<file path="src/rtl/piso_serializer_pkg.sv">
// Shared types and helpers for the PISO serializer slice.
package serializer_pkg;

  typedef enum logic [1:0] {
    S_IDLE,
    S_SHIFT,
    S_PARITY
  } state_t;

  localparam int unsigned DATA_W = 8;

  // Width of a counter that indexes 0..width-1 (never narrower than 1 bit).
  function automatic int unsigned cnt_w(input int unsigned width);
    return (width < 2) ? 1 : $clog2(width);
  endfunction

endpackage

</file>
<file path="src/rtl/piso_serializer_bit_counter.sv">
// Modulo-WIDTH up-counter with synchronous clear, enable and terminal-count flag.
module bit_counter
  import serializer_pkg::*;
#(
  parameter int unsigned WIDTH = DATA_W
) (
  input  logic                      clk,
  input  logic                      rst,
  input  logic                      clr,
  input  logic                      en,
  output logic [cnt_w(WIDTH)-1:0]   cnt,
  output logic                      last
);

  localparam int unsigned CW = cnt_w(WIDTH);
  localparam logic [CW-1:0] TC = CW'(WIDTH - 1);

  // Count bit positions; clear wins over enable, wrap after the terminal count.
  always_ff @(posedge clk or posedge rst) begin
    if (rst) begin
      cnt <= '0;
    end else if (clr) begin
      cnt <= '0;
    end else if (en) begin
      cnt <= last ? '0 : cnt + CW'(1);
    end
  end

  // Terminal count marks the final data bit of a frame.
  assign last = (cnt == TC);

endmodule

</file>
<file path="src/rtl/piso_serializer.sv">
// Parallel-in serial-out transmitter with load handshake and back-to-back frames.
// Optional even-parity trailer bit enabled by defining PISO_SERIALIZER_PARITY_EN.
module piso_serializer
  import serializer_pkg::*;
#(
  parameter int unsigned WIDTH     = DATA_W,
  parameter int unsigned LSB_FIRST = 0
) (
  input  logic             clk,
  input  logic             rst,
  input  logic [WIDTH-1:0] PI,
  input  logic             load,
  output logic             ready,
  output logic             SO,
  output logic             sValid,
  output logic             done
);

  localparam int unsigned CW = cnt_w(WIDTH);

  state_t           state;
  logic [WIDTH-1:0] shreg;
  logic [WIDTH-1:0] shreg_nxt;
  logic [CW-1:0]    cnt;
  logic             last_bit;
  logic             frame_end;
  logic             accept;
  logic             out_bit;
  logic             unused_cnt;
`ifdef PISO_SERIALIZER_PARITY_EN
  logic             par;
`endif

  bit_counter #(
    .WIDTH (WIDTH)
  ) u_cnt (
    .clk  (clk),
    .rst  (rst),
    .clr  (accept),
    .en   (state == S_SHIFT),
    .cnt  (cnt),
    .last (last_bit)
  );

  // The top only needs the terminal flag; the raw count stays inside the counter.
  assign unused_cnt = ^cnt;

`ifdef PISO_SERIALIZER_PARITY_EN
  assign frame_end = (state == S_PARITY);
`else
  assign frame_end = (state == S_SHIFT) && last_bit;
`endif

  assign ready  = (state == S_IDLE) || frame_end;
  assign done   = frame_end;
  assign accept = load && ready;
  assign sValid = (state != S_IDLE);

  // Shift toward the output end with zero fill; select the output-end bit.
  always_comb begin
    if (LSB_FIRST != 0) begin
      shreg_nxt = {1'b0, shreg[WIDTH-1:1]};
      out_bit   = shreg[0];
    end else begin
      shreg_nxt = {shreg[WIDTH-2:0], 1'b0};
      out_bit   = shreg[WIDTH-1];
    end
  end

  // Serial output is forced low whenever no valid bit is being sent.
  always_comb begin
    SO = 1'b0;
    if (state == S_SHIFT) begin
      SO = out_bit;
    end
`ifdef PISO_SERIALIZER_PARITY_EN
    else if (state == S_PARITY) begin
      SO = par;
    end
`endif
  end

  // Frame FSM: capture on accepted load (also in the final-bit cycle), shift, optional parity.
  always_ff @(posedge clk or posedge rst) begin
    if (rst) begin
      state <= S_IDLE;
      shreg <= '0;
`ifdef PISO_SERIALIZER_PARITY_EN
      par   <= 1'b0;
`endif
    end else if (accept) begin
      state <= S_SHIFT;
      shreg <= PI;
`ifdef PISO_SERIALIZER_PARITY_EN
      par   <= ^PI;
`endif
    end else begin
      case (state)
        S_IDLE: state <= S_IDLE;
        S_SHIFT: begin
          shreg <= shreg_nxt;
          if (last_bit) begin
`ifdef PISO_SERIALIZER_PARITY_EN
            state <= S_PARITY;
`else
            state <= S_IDLE;
`endif
          end
        end
        S_PARITY: state <= S_IDLE;
        default:  state <= S_IDLE;
      endcase
    end
  end

endmodule

</file>
<file path="config.mk">
export PLATFORM = ihp-sg13g2
export DESIGN_NAME = piso_serializer
export DESIGN_NICKNAME = d
export VERILOG_FILES = /design/src/rtl/piso_serializer_pkg.sv /design/src/rtl/piso_serializer_bit_counter.sv /design/src/rtl/piso_serializer.sv
export SDC_FILE = /design/constraint.sdc
export NUM_CORES = 1
export LEC_CHECK = 0
export BUFFER_PORTS_ARGS = -buffer_cell sg13g2_buf_2
export CAP_MARGIN = 5
export CORE_AREA = 22 22 85 88
export DETAILED_ROUTE_END_ITERATION = 10
export DIE_AREA = 0 0 107 110
export PLACE_DENSITY = 0.58
export SETUP_SLACK_MARGIN = 0.1
export SYNTH_ARGS = -nofsm -noshare
export SYNTH_HDL_FRONTEND = slang
export SYNTH_SLANG_ARGS = --single-unit
</file>
<file path="constraint.sdc">
create_clock -name clk -period 0.95 [get_ports clk]
set_input_delay 0.2375 -clock clk [delete_from_list [all_inputs] [get_ports clk]]
set_output_delay 0.2375 -clock clk [all_outputs]
set_load 0.01 [all_outputs]
</file>
; ---- Word level (Yosys, flattened, before mapping)
; Index checks and enable logic that the tools add are counted.
; Widths: inputs -> output; s select.
[classes]
mux = 9
n_reduce_logical = 6
n_eq_ne = 3
add_sub_neg = 1
[op_table]
columns = op, n
row1 = $mux 8, 2
row2 = $mux 3, 3
row3 = $mux 2, 3
row4 = $reduce_bool 2->1, 2
row5 = $add 3x1->3 const B, 1
row6 = $eq 3x3->1 const B, 1
row7 = $ne 3x3->1 const B, 1
row8 = $eq 2x1->1 const B, 1
row9 = $logic_and 1x1->1, 2
row10 = $logic_not 2->1, 1
row11 = $logic_or 1x1->1, 1
row12 = $mux 1, 1
[word_totals]
reg_bits = 13
elab_cells = 22
output_inout_bits = 4
inputBits = 11

; ---- Depth between registers and ports, before layout
; Gate-level depths: netlist of the first run.
[logic_depth]
word_depth = 5
mapped_depth = 4
mapped_depth_nobuf = 4

; ---- By module
; Synthesis of the first run repeated with hierarchy kept, for this count alone.
[unflattened]
hier_cells = 74
hier_area_um2 = 1293.4
[modules_own_cells]
columns = module, instances, cells_each, seq_area_each_um2, area_per_inst_um2
row1 = piso_serializer, 1, 61, 440.9, 1046.6
row2 = bit_counter, 1, 13, 147.0, 246.8

; ---- Worst setup path before layout of the first run
; No wires, ideal clock.
[synth_timing]
path_kind = input port to flip-flop
from = in load
to = reg shreg[2]
arrival_time_ps = 750
n_path_buf = 0
setup_ps = 138
path_stages = 3
setup_slack_ps = 62
required_time_ps = 812
cell_sequence = nand4_1 and2_2 a221oi_1
[synth_via]
elab_chain_len = 2
elab_cells_between_ends = 3
classes_between = mux: 1 / reduce/logical: 2
[synth_lines]
columns = element, line
row1 = from (decl), piso_serializer.sv:12  ; input logic load,
row2 = $logic_and 1x1->1 *, piso_serializer.sv:56  ; assign accept = load && ready;
row3 = $mux 8 / $reduce_bool 2->1 (equally long branches), -
row4 = to (signal assigned), piso_serializer.sv:101  ; shreg <= shreg_nxt;
row5 = to (decl), piso_serializer.sv:22  ; logic [WIDTH-1:0] shreg;
; Mark *: on every way between the ends. The rest lies on a longest branch, timed or not.
; A chain may end at the register's enable or synchronous reset.

; ---- Final worst setup path of the first run
[layout_timing]
from = reg u_cnt.cnt[1]
to = out done
[layout_via]
elab_chain_len = 2
[layout_lines]
columns = element, line
row1 = from (decl), piso_serializer_bit_counter.sv:11  ; output logic [cnt_w(WIDTH)-1:0] cnt,
row2 = from (signal assigned), piso_serializer_bit_counter.sv:25  ; cnt <= last ? '0 : cnt + CW'(1);
row3 = $eq 3x3->1, piso_serializer_bit_counter.sv:30  ; assign last = (cnt == TC);
row4 = $logic_and 1x1->1, piso_serializer.sv:51  ; assign frame_end = (state == S_SHIFT) && last_bit;
row5 = to (decl), piso_serializer.sv:16  ; output logic done
; No other way between the ends.

==> run_results.csv, run 1 <==
group,metric,value,unit
clock_network,clock_path_buffers,2,
sta,setup-violations-final,0,
placement,place_area,1279,um2
sta,hold_viol,0,
floorplanning,initial_core_util,26.49,%
placement,dp_cells,88,
placement,hpwl,1797,um
detailed_routing,ant_nets,0,
layout,area_growth,41.70,%
sta,drv_fanout,0,
detailed_routing,drt_wl_total,2307,um
floorplanning,io_pins,15,
clock_network,cts.sinks,12,
floorplanning,die_h,110,um
status,status,"completed",
synth,syn_area,1070,um2
power,peakVddDrop,6.104,mV
floorplanning,taps,0,
floorplanning,rows,17,
synth,synth_top_area_share,54.92,%
layout,n_antenna_cell,0,
layout,drive_gt1_share,32.41,%
placement,place.gp.congestion,0.4531,
detailed_routing,drtPass1Iterations,4,
power,leakage,164.0,nW
synth,synth_fp_nets,76,
worst_setup_path,cp_max_fo,3,
detailed_routing,wire_per_inst,21.36,um
detailed_routing,drc,0,
placement,port_buffers,14,
worst_setup_path,end_kind,"primary output",
synth,yosys-top-cells-area,"dfrbpq_1, a221oi_1, inv_1",
sta,slew_viol_final,0,
synth,synth_cells,65,
worst_setup_path,critical_path_class,"reg -> out",
global_routing,grt_overflow,0,
sta,grt_setup_unrepaired,"yes",
job,drv_cap,0,
sta,period_needed,0.9336,ns
synth,synth.avg_cell_area,16.47,um2
synth,yosysWarnings,1,
sta,worstMarginPinSlew,0.1777,ns
sta,finalCritPeriodShare,98.27,%
sta,skew,0.0006261,ns
detailed_routing,num_vias,584,
floorplanning,die_area,11770,um2
worst_setup_path,cp.arrival,0.70,ns
hold_path,min_path_type,"in -> reg",
clock_network,clk_latency,0.16,ns
sta,fmax,1071,MHz
clock_network,cts_buffers,3,
global_routing,track_usage,2.866,%
clock_network,cts_root_buffer,"buf_2",
layout,final_cell_area,1517,um2
floorplanning,die_w,107,um
layout,final_cells,108,
layout,fin_nets,121,
sta,maxSlewHeadroom,92.91,%
power,p_per_area,1240,nW/um2
global_routing,grt_max_degree,9,
floorplanning,design.core.area,4041,um2
synth,yosysTopAreaCell,"dfrbpq_1",
synth,ys_ff_latch,12,
detailed_routing,drtIter0Drc,23,
clock_network,path_clk_slew,0.06,ns
clock_network,tritoncts,"built",
global_routing,antenna_found_initial,0,
power,total_power,1.880,mW
synth,yosysUniqueCellTypes,17,
worst_setup_path,worstSetupStartpointType,"flop",
layout,fill_cells,272,
worst_setup_path,critPathRequiredTime,0.71,ns
detailed_routing,viasPerCell,5.407,
global_routing,grt_pass1_wl,3571,um
clock_network,htreeDepth,1,
global_routing,grt_pass1_vias,583,
synth,seq_area_frac_synth,54.92,%
hold_path,holdPathStages,3,
worst_setup_path,worstRegToRegCells,6,
## final cells by class
| cell class | instances | area, um2 | share of cell area, % |
|---|---|---|---|
| timing repair buffer | 41 | 391.9 | 25.84 |
| inverter | 14 | 78.02 | 5.144 |
| clock buffer | 3 | 27.22 | 1.794 |
| multi-input combinational | 38 | 424.6 | 27.99 |
| sequential | 12 | 595.1 | 39.23 |
## cells in the mapped netlist (all sizes together)
master  count
buf         1
o21ai       3
mux2        2
nand4       2
nand2b      2
and2        3
nor2b       1
or2         1
a21oi       5
dfrbpq     12
nand2       3
a21o        2
a221oi      7
nand3       1
inv        14
nor2        6
## layer usage
layer | routed length (um) | share of wire, % | GRT usage (%) | vias up
Metal5 | 0 | 0 | 0 | -
Metal4 | 51 | 2.2 | 0 | 0
Metal3 | 850 | 37 | 3.790 | 10
Metal2 | 1404 | 61 | 8.170 | 257
Metal1 | - | - | - | 317
## kinds of logic (layout without fill, tap and decap cells)
logic type      after synthesis  count (layout)  share of synthesized area, %
buf+inv                      15              58                         7.797
simple gates                 19              19                         15.25
compound gates               17              17                         18.64
mux                           2               2                         3.390
flops                        12              12                         54.92
## power breakdown
group,switching [mW],internal (mW)
Sequential,0.0617,0.971
Clock,0.0963,0.0632
Combinational,0.311,0.377
Total,0.469,1.41
## state kept, by name, summed over array words and instances, names as in the netlist
| signal | count |
|---|---|
| state | 1 |
| u_cnt.cnt | 3 |
| shreg | 8 |
## layout by cell type, fill, tap and decap left out, drive strengths merged
master	count
nand2	3
nor2	6
nand3	1
a21o	2
or2	1
nand4	2
a21oi	5
nor2b	1
mux2	2
nand2b	2
inv	14
and2	3
a221oi	7
buf	44
dfrbpq	12
o21ai	3
## critical path: stages, from the launching register on
cell and delay (ns):
dfrbpq_2 0.21, nand3_1 0.10, buf_1 0.09, nor2_1 0.05
buf_2 0.09
## worst paths after layout
path | start | to | slack (ns)
max in group asynchronous | rst | shreg[3]$_DFFE_PP0P_ | 0.42
worst min register to register | shreg[7]$_DFFE_PP0P_ | shreg[7]$_DFFE_PP0P_ | 0.32
worst max-delay path | u_cnt.cnt[1]$_DFFE_PP0P_ | done | 0.02
worst min-delay path | PI[1] | shreg[1]$_DFFE_PP0P_ | 0.22
worst max register to register | u_cnt.cnt[1]$_DFFE_PP0P_ | shreg[4]$_DFFE_PP0P_ | 0.05
min in group asynchronous | rst | u_cnt.cnt[1]$_DFFE_PP0P_ | 0.41
## per-stage QoR
step	worst slack, ns	hold WS, ns	setup TNS (ns)	utilization, %
2_1_floorplan	0.08298	0.2797	0	-
3_3_place_gp	0.07211	0.2964	0	31.66
3_5_place_dp	0.02829	0.3003	0	31.66
4_1_cts	0.003053	0.2242	0	34.76
5_1_grt	-0.03634	0.2063	-0.1007	37.54
6_report	0.01641	0.2236	0	37.54
## what timing repair did
| item | in CTS | in global routing |
|---|---|---|
| setup endpoints to repair | 7 | 11 |
| setup buffers | 9 | 8 |
| pin swaps | 5 | 6 |
| resized for setup | 9 | 10 |
| hold buffers | 0 | 0 |
No activity file was read; power rests on OpenSTA's default activity.
==> run 2, diff against run 1 <==
--- a/config.mk
+++ b/config.mk
@@ -10,8 +10,10 @@
 export CORE_AREA = 22 22 85 88
 export DETAILED_ROUTE_END_ITERATION = 10
 export DIE_AREA = 0 0 107 110
-export PLACE_DENSITY = 0.58
+export GPL_TIMING_DRIVEN = 0
+export PLACE_DENSITY = 0.64
 export SETUP_SLACK_MARGIN = 0.1
 export SYNTH_ARGS = -nofsm -noshare
 export SYNTH_HDL_FRONTEND = slang
+export SYNTH_HIERARCHICAL = 1
 export SYNTH_SLANG_ARGS = --single-unit
==> run 2 against run 1 <==
The flow now finishes with violations (negative setup slack). Via count increased by 15%. Critical endpoint is now u_cnt/cnt[1]$_DFFE_PP0P_. Clock power grew 3%. Fmax decreased by 15%. Combinational power rose by 39%. Setup slack worse by 0.16 ns. Largest cell class unchanged. Register-to-register slack worse by 0.19 ns. Sequential cell count stayed put. Routed wire length grew 19%.
==> run_results.csv, run 2 <==
group,metric,value,unit
placement,dp_cells,94,
global_routing,grt_pass1_vias,687,
detailed_routing,ant_nets,0,
global_routing,grt_pass1_wl,4284,um
synth,yosys-top-cells-count,"o21ai_1, dfrbpq_1, nand3_1, nand2b_1, a22oi_1",
floorplanning,die_h,110,um
placement,port_buffers,13,
worst_setup_path,end_kind,"flop",
sta,slew_viol_final,0,
clock_network,cts_buffers,3,
synth,synth_cells,74,
detailed_routing,drtPass1Iterations,4,
floorplanning,rows,17,
placement,hpwl,1917,um
layout,largest_register,"shreg",
worst_setup_path,cp.arrival,1.15,ns
sta,fin_hold_ws,0.2383,ns
layout,area_growth,36.18,%
sta,setup_ws,-0.1422,ns
layout,layout_common_cells,"buf_2, o21ai_1, buf_1, nand3_1, dfrbpq_1",
layout,n_antenna_cell,0,
job,drv_cap,0,
sta,fin_tns_setup,-1.000,ns
sta,setup-violations-final,12,
detailed_routing,drt_wl_total,2743,um
floorplanning,design.core.area,4041,um2
layout,final_cells,113,
synth,yosysWarnings,4,
synth,ys_ff_latch,12,
synth,seq_area_frac_synth,45.45,%
floorplanning,io_pins,15,
sta,worstMarginPinSlew,0.2382,ns
layout,drive_gt1_share,37.17,%
synth,synth_top_area_share,45.45,%
synth,yosys-top-cells-area,"dfrbpq_1, o21ai_1, buf_16",
floorplanning,die_w,107,um
layout,top_regs,"shreg: 8 flops, u_cnt/cnt: 3 flops, state: 1 flops",
synth,syn_area,1294,um2
worst_setup_path,critical_path_class,"reg -> reg",
detailed_routing,wire_per_inst,24.27,um
global_routing,grt_overflow,0,
synth,synth_fp_nets,85,
layout,largest_reg_flops,8,
clock_network,clk_latency,0.17,ns
sta,drv_fanout,0,
detailed_routing,viasPerCell,5.938,
sta,grt_setup_unrepaired,"yes",
hold_path,min_path_type,"in -> reg",
synth,synth.avg_cell_area,17.48,um2
clock_network,path_clk_slew,0.07,ns
synth,synth-main-ff-cell,"dfrbpq_1",
worst_setup_path,cp_max_fo,3,
clock_network,clock_path_buffers,2,
placement,place.gp.congestion,0.4703,
synth,yosysTopAreaCell,"dfrbpq_1",
status,status,"finished, violations left",
detailed_routing,drc,0,
worst_setup_path,worstSetupStartpointType,"flop",
clock_network,cts_hold_buf,0,
floorplanning,die_area,11770,um2
power,leakage,157.8,nW
global_routing,track_usage,3.406,%
synth,yosysMostFrequentCell,"o21ai_1",
power,p_per_area,1236,nW/um2
floorplanning,initial_core_util,32.02,%
layout,fill_cells,248,
global_routing,grt_max_degree,9,
clock_network,cts.sinks,12,
synth,yosysUniqueCellTypes,19,
sta,skew,0.0002079,ns
detailed_routing,drtIter0Drc,68,
layout,layout_commonest_cell,"buf_2",
sta,finalCritPeriodShare,115.0,%
power,peakVddDrop,6.362,mV
detailed_routing,num_vias,671,
worst_setup_path,critPathRequiredTime,1.01,ns
global_routing,antenna_found_initial,0,
sta,fmax,915.6,MHz
layout,fin_nets,126,
status,violations,"negative setup slack",
sta,maxSlewHeadroom,90.50,%
clock_network,tritoncts,"built",
sta,hold_viol,0,
sta,period_needed,1.092,ns
placement,place_worst_setup_slack,-0.2190,ns
clock_network,htreeDepth,1,
floorplanning,taps,0,
clock_network,cts_root_buffer,"buf_2",
==> run 2: path summary, 6_finish.rpt <==
check / from / to / slack (ns) / cells after the start
min in group asynchronous: rst / shreg[7]$_DFFE_PP0P_ / 0.30 / 2
max reg2reg: u_cnt/cnt[1]$_DFFE_PP0P_ / u_cnt/cnt[1]$_DFFE_PP0P_ / -0.14 / 9
max: u_cnt/cnt[1]$_DFFE_PP0P_ / u_cnt/cnt[1]$_DFFE_PP0P_ / -0.14 / 9
min: PI[3] / shreg[3]$_DFFE_PP0P_ / 0.24 / 3
min reg2reg: shreg[3]$_DFFE_PP0P_ / shreg[4]$_DFFE_PP0P_ / 0.36 / 2
max in group asynchronous: rst / shreg[0]$_DFFE_PP0P_ / 0.35 / 3
==> run 2: cell families (layout without fill, tap and decap cells) <==
kind of cell,Yosys count,after routing,synth area share (%)
xor+xnor,3,3,3.367
compound gates,23,23,17.09
buf+inv,8,47,13.89
simple gates,28,28,20.20
flops,12,12,45.45
==> run 2: through the flow <==
| stage | area, um2 | util [%] | power, mW |
|---|---|---|---|
| floorplan | 1294 | - | 1.472 |
| global placement | 1412 | 34.93 | 1.617 |
| detailed placement | 1462 | 36.19 | 1.658 |
| CTS | 1664 | 41.18 | 2.034 |
| global route | 1762 | 43.60 | 2.298 |
| finish | 1762 | 43.60 | 2.177 |
==> run 2: routing by layer <==
metal | wire (um) | track usage [%]
Metal5 | 0 | 0
Metal4 | 115 | 0.2042
Metal3 | 1148 | 5.096
Metal2 | 1479 | 8.742
==> run 2: what timing repair did <==
item / CTS / global route
gates resized for setup: 18 / 9
setup buffers: 13 / 3
cloned: 0 / 0
pin swaps: 5 / 7
endpoints found under the setup margin: 14 / 14
==> run 2: area by class of cell <==
cell class | count | area (um2) | area share, %
Inverter | 3 | 18.14 | 1.030
Sequential cell | 12 | 593.3 | 33.68
Multi-Input combinational cell | 54 | 544.3 | 30.90
Clock buffer | 3 | 27.22 | 1.545
Timing Repair Buffer | 36 | 417.3 | 23.69
Buffer | 5 | 161.5 | 9.166
==> run 2: where the power goes <==
group,switching (mW),internal [mW]
combinational,0.391,0.561
sequential,0.0661,0.993
clock,0.102,0.0633
==> run 2: worst max-delay path, cell delays in order, from the launching register on <==
cell and delay (ns):
dfrbpq_2 0.20, and3_1 0.15, buf_8 0.09, buf_16 0.06, nand2b_2 0.09, buf_1 0.08
buf_1 0.07, buf_2 0.07, and2_2 0.13, nor2_2 0.04
==> run 3, diff against run 2 <==
==> constraint.sdc (replaced) <==
create_clock -name clk -period 0.95 [get_ports clk]
set_input_delay 0 -clock clk [delete_from_list [all_inputs] [get_ports clk]]
set_output_delay 0 -clock clk [all_outputs]
set_load 0.01 [all_outputs]
==> run 3 against run 2 <==
The run now ends clean. First-iteration DRC count down 8.8%. Sequential share of layout area up 1.9 points. Sequential cell count unchanged. Count of clock-buffer cells in the layout unchanged. Global-route usage is 0.14 points lower. Critical path type unchanged.
==> run_results.csv, run 3 (synthesis results as in run 2) <==
group,metric,value,unit
detailed_routing,wl_metal2,1379,um
layout,n_antenna_cell,0,
hold_path,min_from,"PI[3]",
floorplanning,io_pins,15,
clock_network,cts.sinks,12,
detailed_routing,wire_per_inst,23.97,um
sta,fmax,1147,MHz
global_routing,grt_pass1_wl,4132,um
sta,worstMarginPinSlew,0.2567,ns
power,p_per_area,1221,nW/um2
power,leakage,160.8,nW
clock_network,tritoncts,"built",
worst_setup_path,critical_path_class,"reg -> reg",
worst_setup_path,worstSetupStartpointType,"flop",
detailed_routing,drtIter0Drc,62,
layout,top_regs,"shreg: 8 flops, u_cnt/cnt: 3 flops, state: 1 flops",
detailed_routing,drtPass1Iterations,4,
sta,drv_fanout,0,
worst_setup_path,end_kind,"flop",
detailed_routing,routed-wl-metal3,1074,um
clock_network,htreeDepth,1,
detailed_routing,drc,0,
worst_setup_path,r2r_start,"u_cnt/cnt[1]$_DFFE_PP0P_",
sta,grt_setup_unrepaired,"yes",
floorplanning,taps,0,
placement,place.gp.congestion,0.4703,
sta,maxSlewHeadroom,89.76,%
worst_setup_path,critPathRequiredTime,1.01,ns
layout,largest_reg_flops,8,
hold_path,min_to,"shreg[3]$_DFFE_PP0P_",
clock_network,cts_root_buffer,"buf_2",
power,peakVddDrop,6.336,mV
detailed_routing,drt_wl_total,2541,um
clock_network,clk_latency,0.17,ns
global_routing,grt_pass1_vias,661,
layout,layout_common_cells,"o21ai_1, buf_2, buf_1, nand3_1, dfrbpq_1",
floorplanning,die_w,107,um
floorplanning,rows,17,
job,drv_cap,0,
floorplanning,die_h,110,um
sta,skew,0.0003893,ns
hold_path,holdPathStages,3,
hold_path,min_path_type,"in -> reg",
worst_setup_path,cp.arrival,0.93,ns
placement,hpwl,1917,um
sta,slew_viol_final,0,
layout,fill_cells,255,
floorplanning,die_area,11770,um2
layout,area_growth,28.89,%
layout,largest_register,"shreg",
sta,setup-violations-final,0,
worst_setup_path,cp_max_fo,8,
detailed_routing,ant_nets,0,
floorplanning,design.core.area,4041,um2
sta,hold_viol,0,
global_routing,antenna_found_initial,0,
global_routing,track_usage,3.262,%
floorplanning,initial_core_util,32.02,%
detailed_routing,num_vias,629,
status,status,"completed",
worst_setup_path,r2r_end,"u_cnt/cnt[1]$_DFFE_PP0P_",
clock_network,cts_buffers,3,
layout,fin_nets,119,
sta,fin_hold_ws,0.007504,ns
placement,port_buffers,13,
clock_network,clock_path_buffers,2,
worst_setup_path,worstRegToRegCells,6,
clock_network,path_clk_slew,0.07,ns
layout,drive_gt1_share,33.96,%
global_routing,grt_max_degree,9,
sta,fin_tns_setup,0,ns
detailed_routing,viasPerCell,5.934,
sta,period_needed,0.8722,ns
sta,finalCritPeriodShare,91.81,%
worst_setup_path,r2r_slack,0.08,ns
detailed_routing,wl_metal4,87,um
global_routing,grt_overflow,0,
## run 3: timing repair
| item | 4_1_cts | 5_1_grt |
|---|---|---|
| gates cloned | 0 | 0 |
| hold endpoints to repair | 1 | 0 |
| hold buffers | 1 | 0 |
| pin swaps | 2 | 6 |
| setup buffers | 7 | 1 |
| gates resized for setup | 12 | 7 |
| endpoints found under the setup margin | 12 | 13 |
## run 3: where the power goes
| part | switching, mW | internal, mW |
|---|---|---|
| logic | 0.348 | 0.465 |
| clock network | 0.0999 | 0.0633 |
| registers | 0.0664 | 0.994 |
## run 3: worst max path at each step
stage	end	from	cells after the start	slack, ns
6_report	u_cnt/cnt[1]$_DFFE_PP0P_	u_cnt/cnt[1]$_DFFE_PP0P_	6	0.08
5_1_grt	u_cnt/cnt[1]$_DFFE_PP0P_	u_cnt/cnt[1]$_DFFE_PP0P_	6	0.05
4_1_cts	ready	u_cnt/cnt[2]$_DFFE_PP0P_	5	0.1
3_5_place_dp	u_cnt/cnt[1]$_DFFE_PP0P_	u_cnt/cnt[0]$_DFFE_PP0P_	6	-0.12
3_3_place_gp	u_cnt/cnt[0]$_DFFE_PP0P_	u_cnt/cnt[0]$_DFFE_PP0P_	5	0.10
2_1_floorplan	u_cnt/cnt[0]$_DFFE_PP0P_	u_cnt/cnt[0]$_DFFE_PP0P_	5	0.13
## run 3: final cells by class
type / instances / area, um2 / share of cell area, %
multi-input cells: 54 / 544.3 / 32.64
repair buffers: 29 / 319.3 / 19.15
plain buffers: 5 / 161.5 / 9.684
inverters: 3 / 21.77 / 1.306
flip-flops and latches: 12 / 593.3 / 35.58
clock buffers: 3 / 27.22 / 1.632
## run 3: worst max-delay path: stages, from the launching register on
cell      delay [ns]
dfrbpq_2        0.20
and3_1          0.15
buf_8           0.09
buf_16          0.07
nand2b_2        0.09
and2_2          0.13
nor2_2          0.04
## run 3: routing by layer
| layer | part of all wire [%] | vias to the layer above | global-route usage [%] |
|---|---|---|---|
| Metal5 | 0 | - | 0 |
| Metal4 | 3.4 | 0 | 0.08170 |
| Metal3 | 42 | 22 | 5.000 |
| Metal2 | 54 | 274 | 8.333 |
| Metal1 | - | 333 | - |
## run 3: metrics by stage
stage          area, um2  setup slack [ns]  power, mW  std cells  utilization (%)
4_1_cts             1618           0.09723      1.957        105            40.05
3_5_place_dp        1462           -0.1151      1.658         94            36.19
5_1_grt             1667           0.05260      2.157        106            41.27
6_report            1667           0.07784      2.037        106            41.27
3_3_place_gp        1412            0.1017      1.617         87            34.93
2_1_floorplan       1294            0.1331      1.472         74                -
